--- src/rtl/readpixel_cmd_decoder_pkg.sv ---
// Shared types and sizing for the read-pixel command payload decoder.
// Field widths are fixed here so the framebuffer address struct has a single definition.
package readpixel_cmd_decoder_pkg;

  function automatic int unsigned num_bytes_to_contain(int unsigned bits);
    return (bits + 7) / 8;
  endfunction

  localparam int unsigned ROW_BITS        = 5;
  localparam int unsigned COL_BITS        = 6;
  localparam int unsigned BYTES_PER_PIXEL = 2;

  localparam int unsigned ROW_BYTES = num_bytes_to_contain(ROW_BITS);
  localparam int unsigned COL_BYTES = num_bytes_to_contain(COL_BITS);
  localparam int unsigned PIX_BITS  = (BYTES_PER_PIXEL > 2) ? $clog2(BYTES_PER_PIXEL) : 1;
  localparam int unsigned ADDR_BITS = ROW_BITS + COL_BITS + PIX_BITS;

  // The byte counter is shared by all three fields, so size it for the longest one.
  localparam int unsigned MAX_BYTES =
      (ROW_BYTES > COL_BYTES) ?
        ((ROW_BYTES > BYTES_PER_PIXEL) ? ROW_BYTES : BYTES_PER_PIXEL) :
        ((COL_BYTES > BYTES_PER_PIXEL) ? COL_BYTES : BYTES_PER_PIXEL);
  localparam int unsigned CNT_BITS  = (MAX_BYTES > 2) ? $clog2(MAX_BYTES) : 1;

  typedef logic [ROW_BITS-1:0] row_addr_t;
  typedef logic [COL_BITS-1:0] col_addr_t;
  typedef logic [PIX_BITS-1:0] pixel_addr_t;
  typedef logic [CNT_BITS-1:0] cnt_t;

  typedef struct packed {
    row_addr_t   row;
    col_addr_t   col;
    pixel_addr_t pixel;
  } fb_addr_t;

  typedef enum logic [1:0] {
    StRow,
    StCol,
    StData
  } state_t;

endpackage

--- src/rtl/readpixel_cmd_decoder.sv ---
// Turns the row/column/colour payload of a read-pixel command into framebuffer write strobes.
// All outputs are registered; each accepted byte takes effect on the edge that samples it.
module readpixel_cmd_decoder
  import readpixel_cmd_decoder_pkg::*;
(
  input  logic                 clk,
  input  logic                 reset,
  input  logic                 enable,
  input  logic [7:0]           data_in,
  output logic [ADDR_BITS-1:0] addr,
  output logic [7:0]           data_out,
  output logic                 ram_write_enable,
  output logic                 ram_access_start,
  output logic                 done
);

  localparam cnt_t ROW_LAST = cnt_t'(ROW_BYTES - 1);
  localparam cnt_t COL_LAST = cnt_t'(COL_BYTES - 1);
  localparam cnt_t PIX_LAST = cnt_t'(BYTES_PER_PIXEL - 1);

  state_t      state_q;
  cnt_t        cnt_q;
  fb_addr_t    addr_q;
  logic [7:0]  data_q;
  logic        we_q;
  logic        start_q;
  logic        done_q;
  pixel_addr_t pix_slot;

  // First colour byte lands in the highest pixel-byte slot.
  always_comb begin
    pix_slot = pixel_addr_t'(BYTES_PER_PIXEL - 1) - pixel_addr_t'(cnt_q);
  end

  always_ff @(posedge clk or negedge reset) begin
    if (!reset) begin
      state_q <= StRow;
      cnt_q   <= '0;
      addr_q  <= '0;
      data_q  <= '0;
      we_q    <= 1'b0;
      start_q <= 1'b0;
      done_q  <= 1'b0;
    end else begin
      we_q   <= 1'b0;
      done_q <= 1'b0;
      if (enable) begin
        unique case (state_q)
          StRow: begin
            addr_q.row <= row_addr_t'({addr_q.row, data_in});
            data_q     <= '0;
            if (cnt_q == ROW_LAST) begin
              cnt_q   <= '0;
              state_q <= StCol;
            end else begin
              cnt_q <= cnt_q + 1'b1;
            end
          end
          StCol: begin
            addr_q.col <= col_addr_t'({addr_q.col, data_in});
            if (cnt_q == COL_LAST) begin
              cnt_q   <= '0;
              state_q <= StData;
            end else begin
              cnt_q <= cnt_q + 1'b1;
            end
          end
          StData: begin
            data_q       <= data_in;
            addr_q.pixel <= pix_slot;
            we_q         <= 1'b1;
            start_q      <= ~start_q;
            if (cnt_q == PIX_LAST) begin
              done_q  <= 1'b1;
              cnt_q   <= '0;
              state_q <= StRow;
            end else begin
              cnt_q <= cnt_q + 1'b1;
            end
          end
          default: begin
            cnt_q   <= '0;
            state_q <= StRow;
          end
        endcase
      end
    end
  end

  assign addr             = addr_q;
  assign data_out         = data_q;
  assign ram_write_enable = we_q;
  assign ram_access_start = start_q;
  assign done             = done_q;

endmodule

--- config.mk ---
export PLATFORM = asap7
export DESIGN_NAME = readpixel_cmd_decoder
export DESIGN_NICKNAME = d
export VERILOG_FILES = /design/src/rtl/readpixel_cmd_decoder_pkg.sv /design/src/rtl/readpixel_cmd_decoder.sv
export SDC_FILE = /design/constraint.sdc
export NUM_CORES = 1
export LEC_CHECK = 0
export BUFFER_PORTS_ARGS = -buffer_cell BUFx2_ASAP7_75t_R
export CORE_AREA = 1.5 1.5 8.5 10
export CORNER = BC
export DETAILED_ROUTE_END_ITERATION = 8
export DIE_AREA = 0 0 10 11.5
export PLACE_DENSITY_LB_ADDON = 0.25
export SLEW_MARGIN = 40
export SYNTH_ARGS = -nofsm -noshare
export SYNTH_HDL_FRONTEND = slang
export SYNTH_SLANG_ARGS = --single-unit
export TNS_END_PERCENT = 1
--- constraint.sdc ---
# times in ps, capacitances in fF
create_clock -name clk -period 463 [get_ports clk]
set_clock_uncertainty 20 [all_clocks]
set_input_delay 69.45 -clock clk [delete_from_list [all_inputs] [get_ports clk]]
set_output_delay 69.45 -clock clk [all_outputs]
set_load 1 [all_outputs]
* Yosys cells after proc, flatten, opt, wreduce, memory -nomap -nowiden
Index checks and enable logic that the tools add are counted.
Operators by class: divide/modulo/power cells 0, reduce and logical (&&, ||, !) cells 8, multiply operators 0, $lt $le $gt $ge 0, bitwise gates (word level) 1, equal/unequal tests 5, add/subtract/negate cells 2, shift operators 0, mux-type cells 13
Operators with widths (count):
- 8-bit one-hot mux with 2 select lines | 1
- 2-bit AND reduction | 4
- 1-bit 2-to-1 mux | 7
- 2-bit 2-to-1 mux | 3
- 2-bit inequality test (second input constant) | 3
- 2-bit one-hot mux with 3 select lines | 1
- 4-bit AND reduction | 1
- 2-bit by 1-bit == test with 1-bit output (second input constant) | 1
- 2-bit == test (second input constant) | 1
- 2-bit logical NOT | 1
- 1-bit one-hot mux with 2 select lines | 1
- 2-bit nonzero test | 1
- 2-bit OR reduction | 1
- 1-bit adder (second input constant) | 1
- 1-bit NOT | 1
- 1-bit subtractor (first input constant) | 1
Word-level totals: bits in read-only memories 0, memories kept 0, register bits 26, bits in latches 0, memory bits (writable) 0, input bits 11, output and inout port bits 23, word-level logic and storage cells 38

* Longest topological paths before layout
Gate-level depths: netlist of the first run.
word-level depth 3, gate-level depth with buffers 4, depth with buffers taken out 3

* Worst setup path after synthesis of the first run
Ideal clock, no wire load.
path kind input-to-reg, start point input port enable, end point register state_q[1], path buffers 1, data required time 427.5 ps, setup slack 298.2 ps, arrival time 129.3 ps, cell stages on the path 4, library setup time 15.5 ps, path through BUFx6f -> INVx3 -> OR3x2 -> OAI22x1
Between the ends: cells in the longest elaborated chain, start to end 1
Ends and longest elaborated chain:
- start: declaration | line readpixel_cmd_decoder.sv:8 | input logic enable,
- 4-bit AND reduction (no source line)
- end signal: assignment | line readpixel_cmd_decoder.sv:37 | state_q <= StRow;
- end signal: assignment | line readpixel_cmd_decoder.sv:54 | state_q <= StCol;
- end signal: assignment | line readpixel_cmd_decoder.sv:63 | state_q <= StData;
- end: declaration | line readpixel_cmd_decoder.sv:21 | state_t state_q;
No other way between the ends. A chain may end at the register's enable or synchronous reset.

* Final worst setup path of the first run
start point register addr_q (netlist bit addr[0]), end point output port addr[0]
RTL lines:
- start: declaration | line readpixel_cmd_decoder.sv:23 | fb_addr_t addr_q;
- end: declaration | line readpixel_cmd_decoder.sv:10 | output logic [ADDR_BITS-1:0] addr,
No word-level cell between the ends.

==> metrics, run 1 <==
register area share after synthesis=58.89%; All-Layer GR Usage=3.658%; Synth Warn #=1; clock-pin slew on the worst setup and hold paths=29 ps; Remaining DRCs=0; Final Max Tran Viols=0; Starting Density=28.71%; Num CTS Buffers=3; Worst R2R End=addr[2]; Tot Pwr=roughly 0.00034 W; Max-slew headroom=between 70% and 80%; PD cells=roughly 15,000 nW/um^2; number of hold violations in the final report=0; RSZ-0062 raised after global routing=false; Area growth syn-to-layout=31.18%; M3 wire len=between 150 and 200 um; Post CTS Setup Buffer Count=0; Critical-path top delay cell=DFFASRHQNx1; CTS tree=done; Comb pwr share=between 40% and 50%; Flop pwr share=between 40 and 50%; status=completed; Hold Buf Count CTS=0; synthesized netlist cell count=roughly 110; hold_sp=addr[0]; Yosys top cell area share=~59%; Arr. time, crit path=109 ps; crit path capture type=output port; sink of the worst hold path=addr[0]; crit share post-route=42.92%; row count=31; Placed Cells incl. Taps=between 200 and 250; Worst VDD drop=roughly 2100 uV; type of the worst setup path=register to output port; clk buf depth=2; Ports=34; CP bufs+invs=2; fin crit period=198.7 ps; critical path cell sequence=INVx1 -> BUFx2; Die ar.=roughly 120 sq um; Die Height=11.50 um; Die W=about 10 um; largest net degree at the start of global routing=27; Crit Reg-Reg Startpoint=state_q[1]; Starting DRT DRC Count=16; P_int=0.0002167 W; Pleak=between 8 and 9 nW; Core ar.=~60 sq um; Worst EP required=around 370 ps; first-pass GRT wire length=approximately 540 um; Clock power frac=around a tenth; top cells by area, synth=DFFASRHQNx1, AO21x1, INVx1; MaxCap Viol Count=0; worst-path maximum fanout=2; #FFs+latches synth=26; GR Overflow Total=0; H-tree depth=1; Worst Max-Slew Pin Slew=around 80 ps; I/O Buffers=33; Post-Route WL=334 um; total number of vias=1,146; root buffer cell=BUFx2; share of post-route cells with drive strength above 1=slightly above 30%; drt first pass iters=2; Post-Syn Area=approximately 17 sq um; worst min path class=register to register; crit-path leading delay family=flip-flops; Nets=183; routability congestion estimate=0.4925; reg2reg path depth=3; Syn Area/Cell=about 0.15 sq um; hold slack=around 19 ps; Worst-Skew Late Latency=roughly 36 ps; M2 Routed Length=119 um; DP HPWL=268.3 um; Reg2Reg Setup Slack=between 200 and 300 ps; via/cell ratio=just under 5; sw power=between 0.0001 and 0.00015 W; Netlist cell types=25; post-route ant nets=0; startpoint types=register; switch share=between 30% and 40%; # setup viols final=0; CTS Sinks=26; setup TNS=0 ps; Max Freq=a little over 5000 MHz; CP max stage delay=roughly 50 ps; WL per Instance=~1.4 um; vias in the first global route=1,118; Synth area leader=DFFASRHQNx1; non-filler instance count after layout=between 200 and 250; WL M4=between 20 and 25 um; Post-CTS Resized=0; # diodes=0; Cells on Worst Hold Path=1
## sequential cells by signal (all words and copies together), names as in the netlist
register and cells:
ram_access_start 1, cnt_q 1, data_out 8, addr 12
done 1, ram_write_enable 1, state_q 2
## cell usage after synthesis, drive strengths merged
cell,n
AO21,19
NOR2,5
OA21,1
NAND2,1
XNOR2,1
BUF,3
AOI21,1
OAI22,1
OR3,3
INV,29
TIEHI,1
AND2,2
AND3,10
AO22,1
OAI21,2
DFFASRHQN,26
AND4,6
## per-layer routing
metal / part of all wire [%] / GRT usage (%) / up-vias
M2: 36 / 7.191 / 615
M3: 50 / 7.347 / 60
M7: 0 / 0 / -
M5: 8.1 / 2.354 / 0
M4: 6.3 / 0.9901 / 26
M6: 0 / 0 / 0
M1: - / - / 445
## stage by stage
stage / worst slack [ps] / util (%) / instance area (sq um)
after floorplan: 298.2 / - / 17.83
after global placement: 263.0 / 37.28 / 21.74
after detailed placement: 262.0 / 37.28 / 21.74
after CTS: 262.8 / 37.66 / 21.96
after global routing: 258.0 / 37.66 / 21.96
final: 264.3 / 37.66 / 21.96
## worst reg2reg max path, stage delays in order, from the launching register on
cell and delay, ps:
DFFASRHQNx1 74, INVx2 27, OR3x2 41, AOI21x1 12
## cells by family (layout without fill, tap and decap cells)
logic type             after synthesis  after routing  share of synthesized area (%)
AND/OR/NAND/NOR                     27             27                          15.51
flip-flops                          26             26                          58.89
other                                1             26                         0.2613
XOR/XNOR                             1              1                         0.9582
AO/OA/AOI/OAI                       25             25                          14.72
buffers and inverters               32             65                          9.669
## final cells by class
class | instances | area [sq um]
Fill cell | 325 | 36.35
Sequential cell | 26 | 9.856
Multi-Input combinational cell | 53 | 5.220
Timing Repair Buffer | 33 | 2.406
Tap cell | 62 | 1.808
Inverter | 29 | 1.312
Tie cell | 26 | 1.137
Clock buffer | 3 | 0.2187
## power groups by stage
| stage | combinational [W] | clock [W] | sequential, W |
|---|---|---|---|
| after floorplan | 0.000109 | 0 | 0.000152 |
| after global placement | 0.000152 | 0 | 0.000158 |
| after detailed placement | 0.000153 | 0 | 0.000159 |
| after CTS | 0.000154 | 0.0000331 | 0.000156 |
| after global routing | 0.000161 | 0.0000360 | 0.000159 |
| final | 0.000151 | 0.0000322 | 0.000156 |
## placed cells by master, fill, tap and decap left out, types with 2 or more instances in the layout
| cell type | count |
|---|---|
| DFFASRHQNx1 | 26 |
| AND4x2 | 5 |
| BUFx2 | 36 |
| NOR2x1 | 5 |
| OAI21x1 | 2 |
| INVx1 | 27 |
| AND3x1 | 10 |
| AO21x2 | 5 |
| AO21x1 | 14 |
| OR3x1 | 2 |
| TIEHIx1 | 26 |
## worst max path at each step
stage,start,to,slack (ps),depth (start not counted)
2_1_floorplan,enable,state_q[1],298,4
3_3_place_gp,enable,cnt_q,263,4
3_5_place_dp,enable,cnt_q,262,4
4_1_cts,addr[0],addr[0],263,2
5_1_grt,addr[2],addr[2],258,2
6_report,addr[0],addr[0],264,2
No activity file was read; power rests on OpenSTA's default activity.
==> inputs of run 2 (changes only) <==
- clock period: 463 -> 160 ps (I/O delays scaled with it)
==> run 2 against run 1 <==
  * The flow now finishes with violations (setup timing)
  * Setup slack lost 270 ps
  * Cell count rose by 13%
  * Register-to-register slack got worse by 280 ps
  * Non-clock buffer count increased by 29
  * Critical path depth increased by 1
  * Utilization up 4.4 points
  * Flip-flop and latch count unchanged
  * Via count grew 11%
==> metrics, run 2 (synthesis gave the netlist of run 1 again) <==
status=finished, violations left; failing checks=setup timing; Worst EP required=163 ps; Die ar.=about 120 sq um; worst-path maximum fanout=7; Core ar.=between 50 and 60 sq um; via/cell ratio=approximately 4.9; final instance area=about 25 sq um; drt first pass iters=2; H-tree depth=1; post-route ant nets=0; setup TNS=-8.492 ps; Remaining DRCs=0; M2 usage=a little under 8%; WL per Instance=~1.4 um; share of post-route cells with drive strength above 1=approximately two fifths; Critical-path top delay cell=DFFASRHQNx1; Area growth syn-to-layout=46.51%; worst min path class=input pin to register; crit share post-route=102.1%; Cells on Worst Hold Path=4; Most Crowded Layer GR=M3; Worst-Skew Late Latency=38 ps; clk buf depth=2; Die Height=between 10 and 15 um; Worst VDD drop=6104 uV; Die W=about 10 um; Post-Route WL=around 360 um; Final Max Tran Viols=0; CP bufs+invs=1; post-place setup slack=between 0.6 and 0.7 ps; critical path cell sequence=BUFx3 -> OR3x2 -> OAI22x1; first-pass GRT wire length=between 500 and 600 um; reg2reg path depth=3; Num CTS Buffers=3; crit-path leading delay family=flip-flops; number of flip-flops in the largest register=12; root buffer cell=BUFx2; Placed Area=roughly 22 sq um; Ports=34; # diodes=0; number of hold violations in the final report=0; Worst Max-Slew Pin Slew=~86 ps; M3 Use GR=under 10%; total number of vias=roughly 1,300; Starting Density=approximately 29%; RSZ-0062 raised after global routing=true; final setup margin=-3.291 ps; startpoint types=register; CTS Sinks=26; Pleak=~11 nW; I/O Buffers=33; row count=31; # setup viols final=5; MaxCap Viol Count=0; vias in the first global route=around 1,300; Starting DRT DRC Count=14; M4 usage=less than 1%; DP HPWL=between 200 and 300 um; clock-pin slew on the worst setup and hold paths=34 ps; All-Layer GR Usage=4.002%; post-layout util=a little over two fifths; Post CTS Setup Buffer Count=0; Max Freq=between 6000 and 7000 MHz; non-filler instance count after layout=262; largest net degree at the start of global routing=27; CP Depth=3; fin crit period=between 150 and 200 ps; commonest non-fill, non-tap cell in the layout=BUFx2; most frequent cells in the layout=BUFx2, INVx1, DFFASRHQNx1, TIEHIx1, AO21x1; Nets=approximately 210; GR Overflow Total=0; routability congestion estimate=slightly below 0.5; crit path capture type=register; type of the worst setup path=register to register; PD cells=43,720 nW/um^2; Max-slew headroom=between 70% and 80%; CP max stage delay=61 ps; CTS tree=done; Arr. time, crit path=166 ps; Placed Cells incl. Taps=~240
run 2: changes by cell type in the layout (fill, tap and decap cells not counted), sizes merged:
cell  delta
BUF     +30
run 2: per-stage QoR:
stage | hold slack (ps) | total power (W)
global placement | 18.00 | 0.0009325
global route | 0.04153 | 0.001120
detailed placement | 18.56 | 0.0009385
finish | 1.064 | 0.001072
floorplan | -12.90 | 0.0007564
CTS | 0.9373 | 0.001074
run 2: final cells by class:
cell class	count	area, sq um
Timing Repair Buffer	62	4.782
Multi-Input combinational cell	53	5.220
Tie cell	26	1.137
Inverter	29	1.327
Tap cell	62	1.808
Clock buffer	4	0.3937
Fill cell	309	33.78
Sequential cell	26	9.856
run 2: path summary, 6_finish.rpt:
kind	startpoint	end	slack (ps)
setup / recovery	state_q[0]	state_q[1]	-3
hold / removal	data_in[3]	addr[4]	1
setup reg to reg	state_q[0]	state_q[1]	-3
hold reg to reg	addr[0]	addr[0]	19
max in group asynchronous	reset	data_out[7]	87
min in group asynchronous	reset	addr[2]	7
run 2: layer usage:
| layer | wire, um | vias to the layer above |
|---|---|---|
| M7 | 0 | - |
| M4 | 15 | 25 |
| M3 | 189 | 53 |
| M6 | 0 | 0 |
| M1 | - | 504 |
| M5 | 22 | 0 |
| M2 | 137 | 691 |
run 2: worst min-delay path, stage by stage:
cell and delay [ps]:
BUFx2 10, BUFx2 14, AND4x2 13, AO21x2 13
run 2: repair_timing:
| action | CTS | global route |
|---|---|---|
| pin swaps | 1 | 2 |
| setup endpoints to repair | 5 | 15 |
| hold buffers | 22 | 1 |
| gates resized for setup | 1 | 4 |
| hold endpoints to repair | 46 | 1 |
run 2: power breakdown:
group / switching (W) / internal (W)
Clock: 0.0000736 / 0.0000539
Sequential: 0.0000658 / 0.000376
Combinational: 0.000233 / 0.000271
Total: 0.000372 / 0.000700
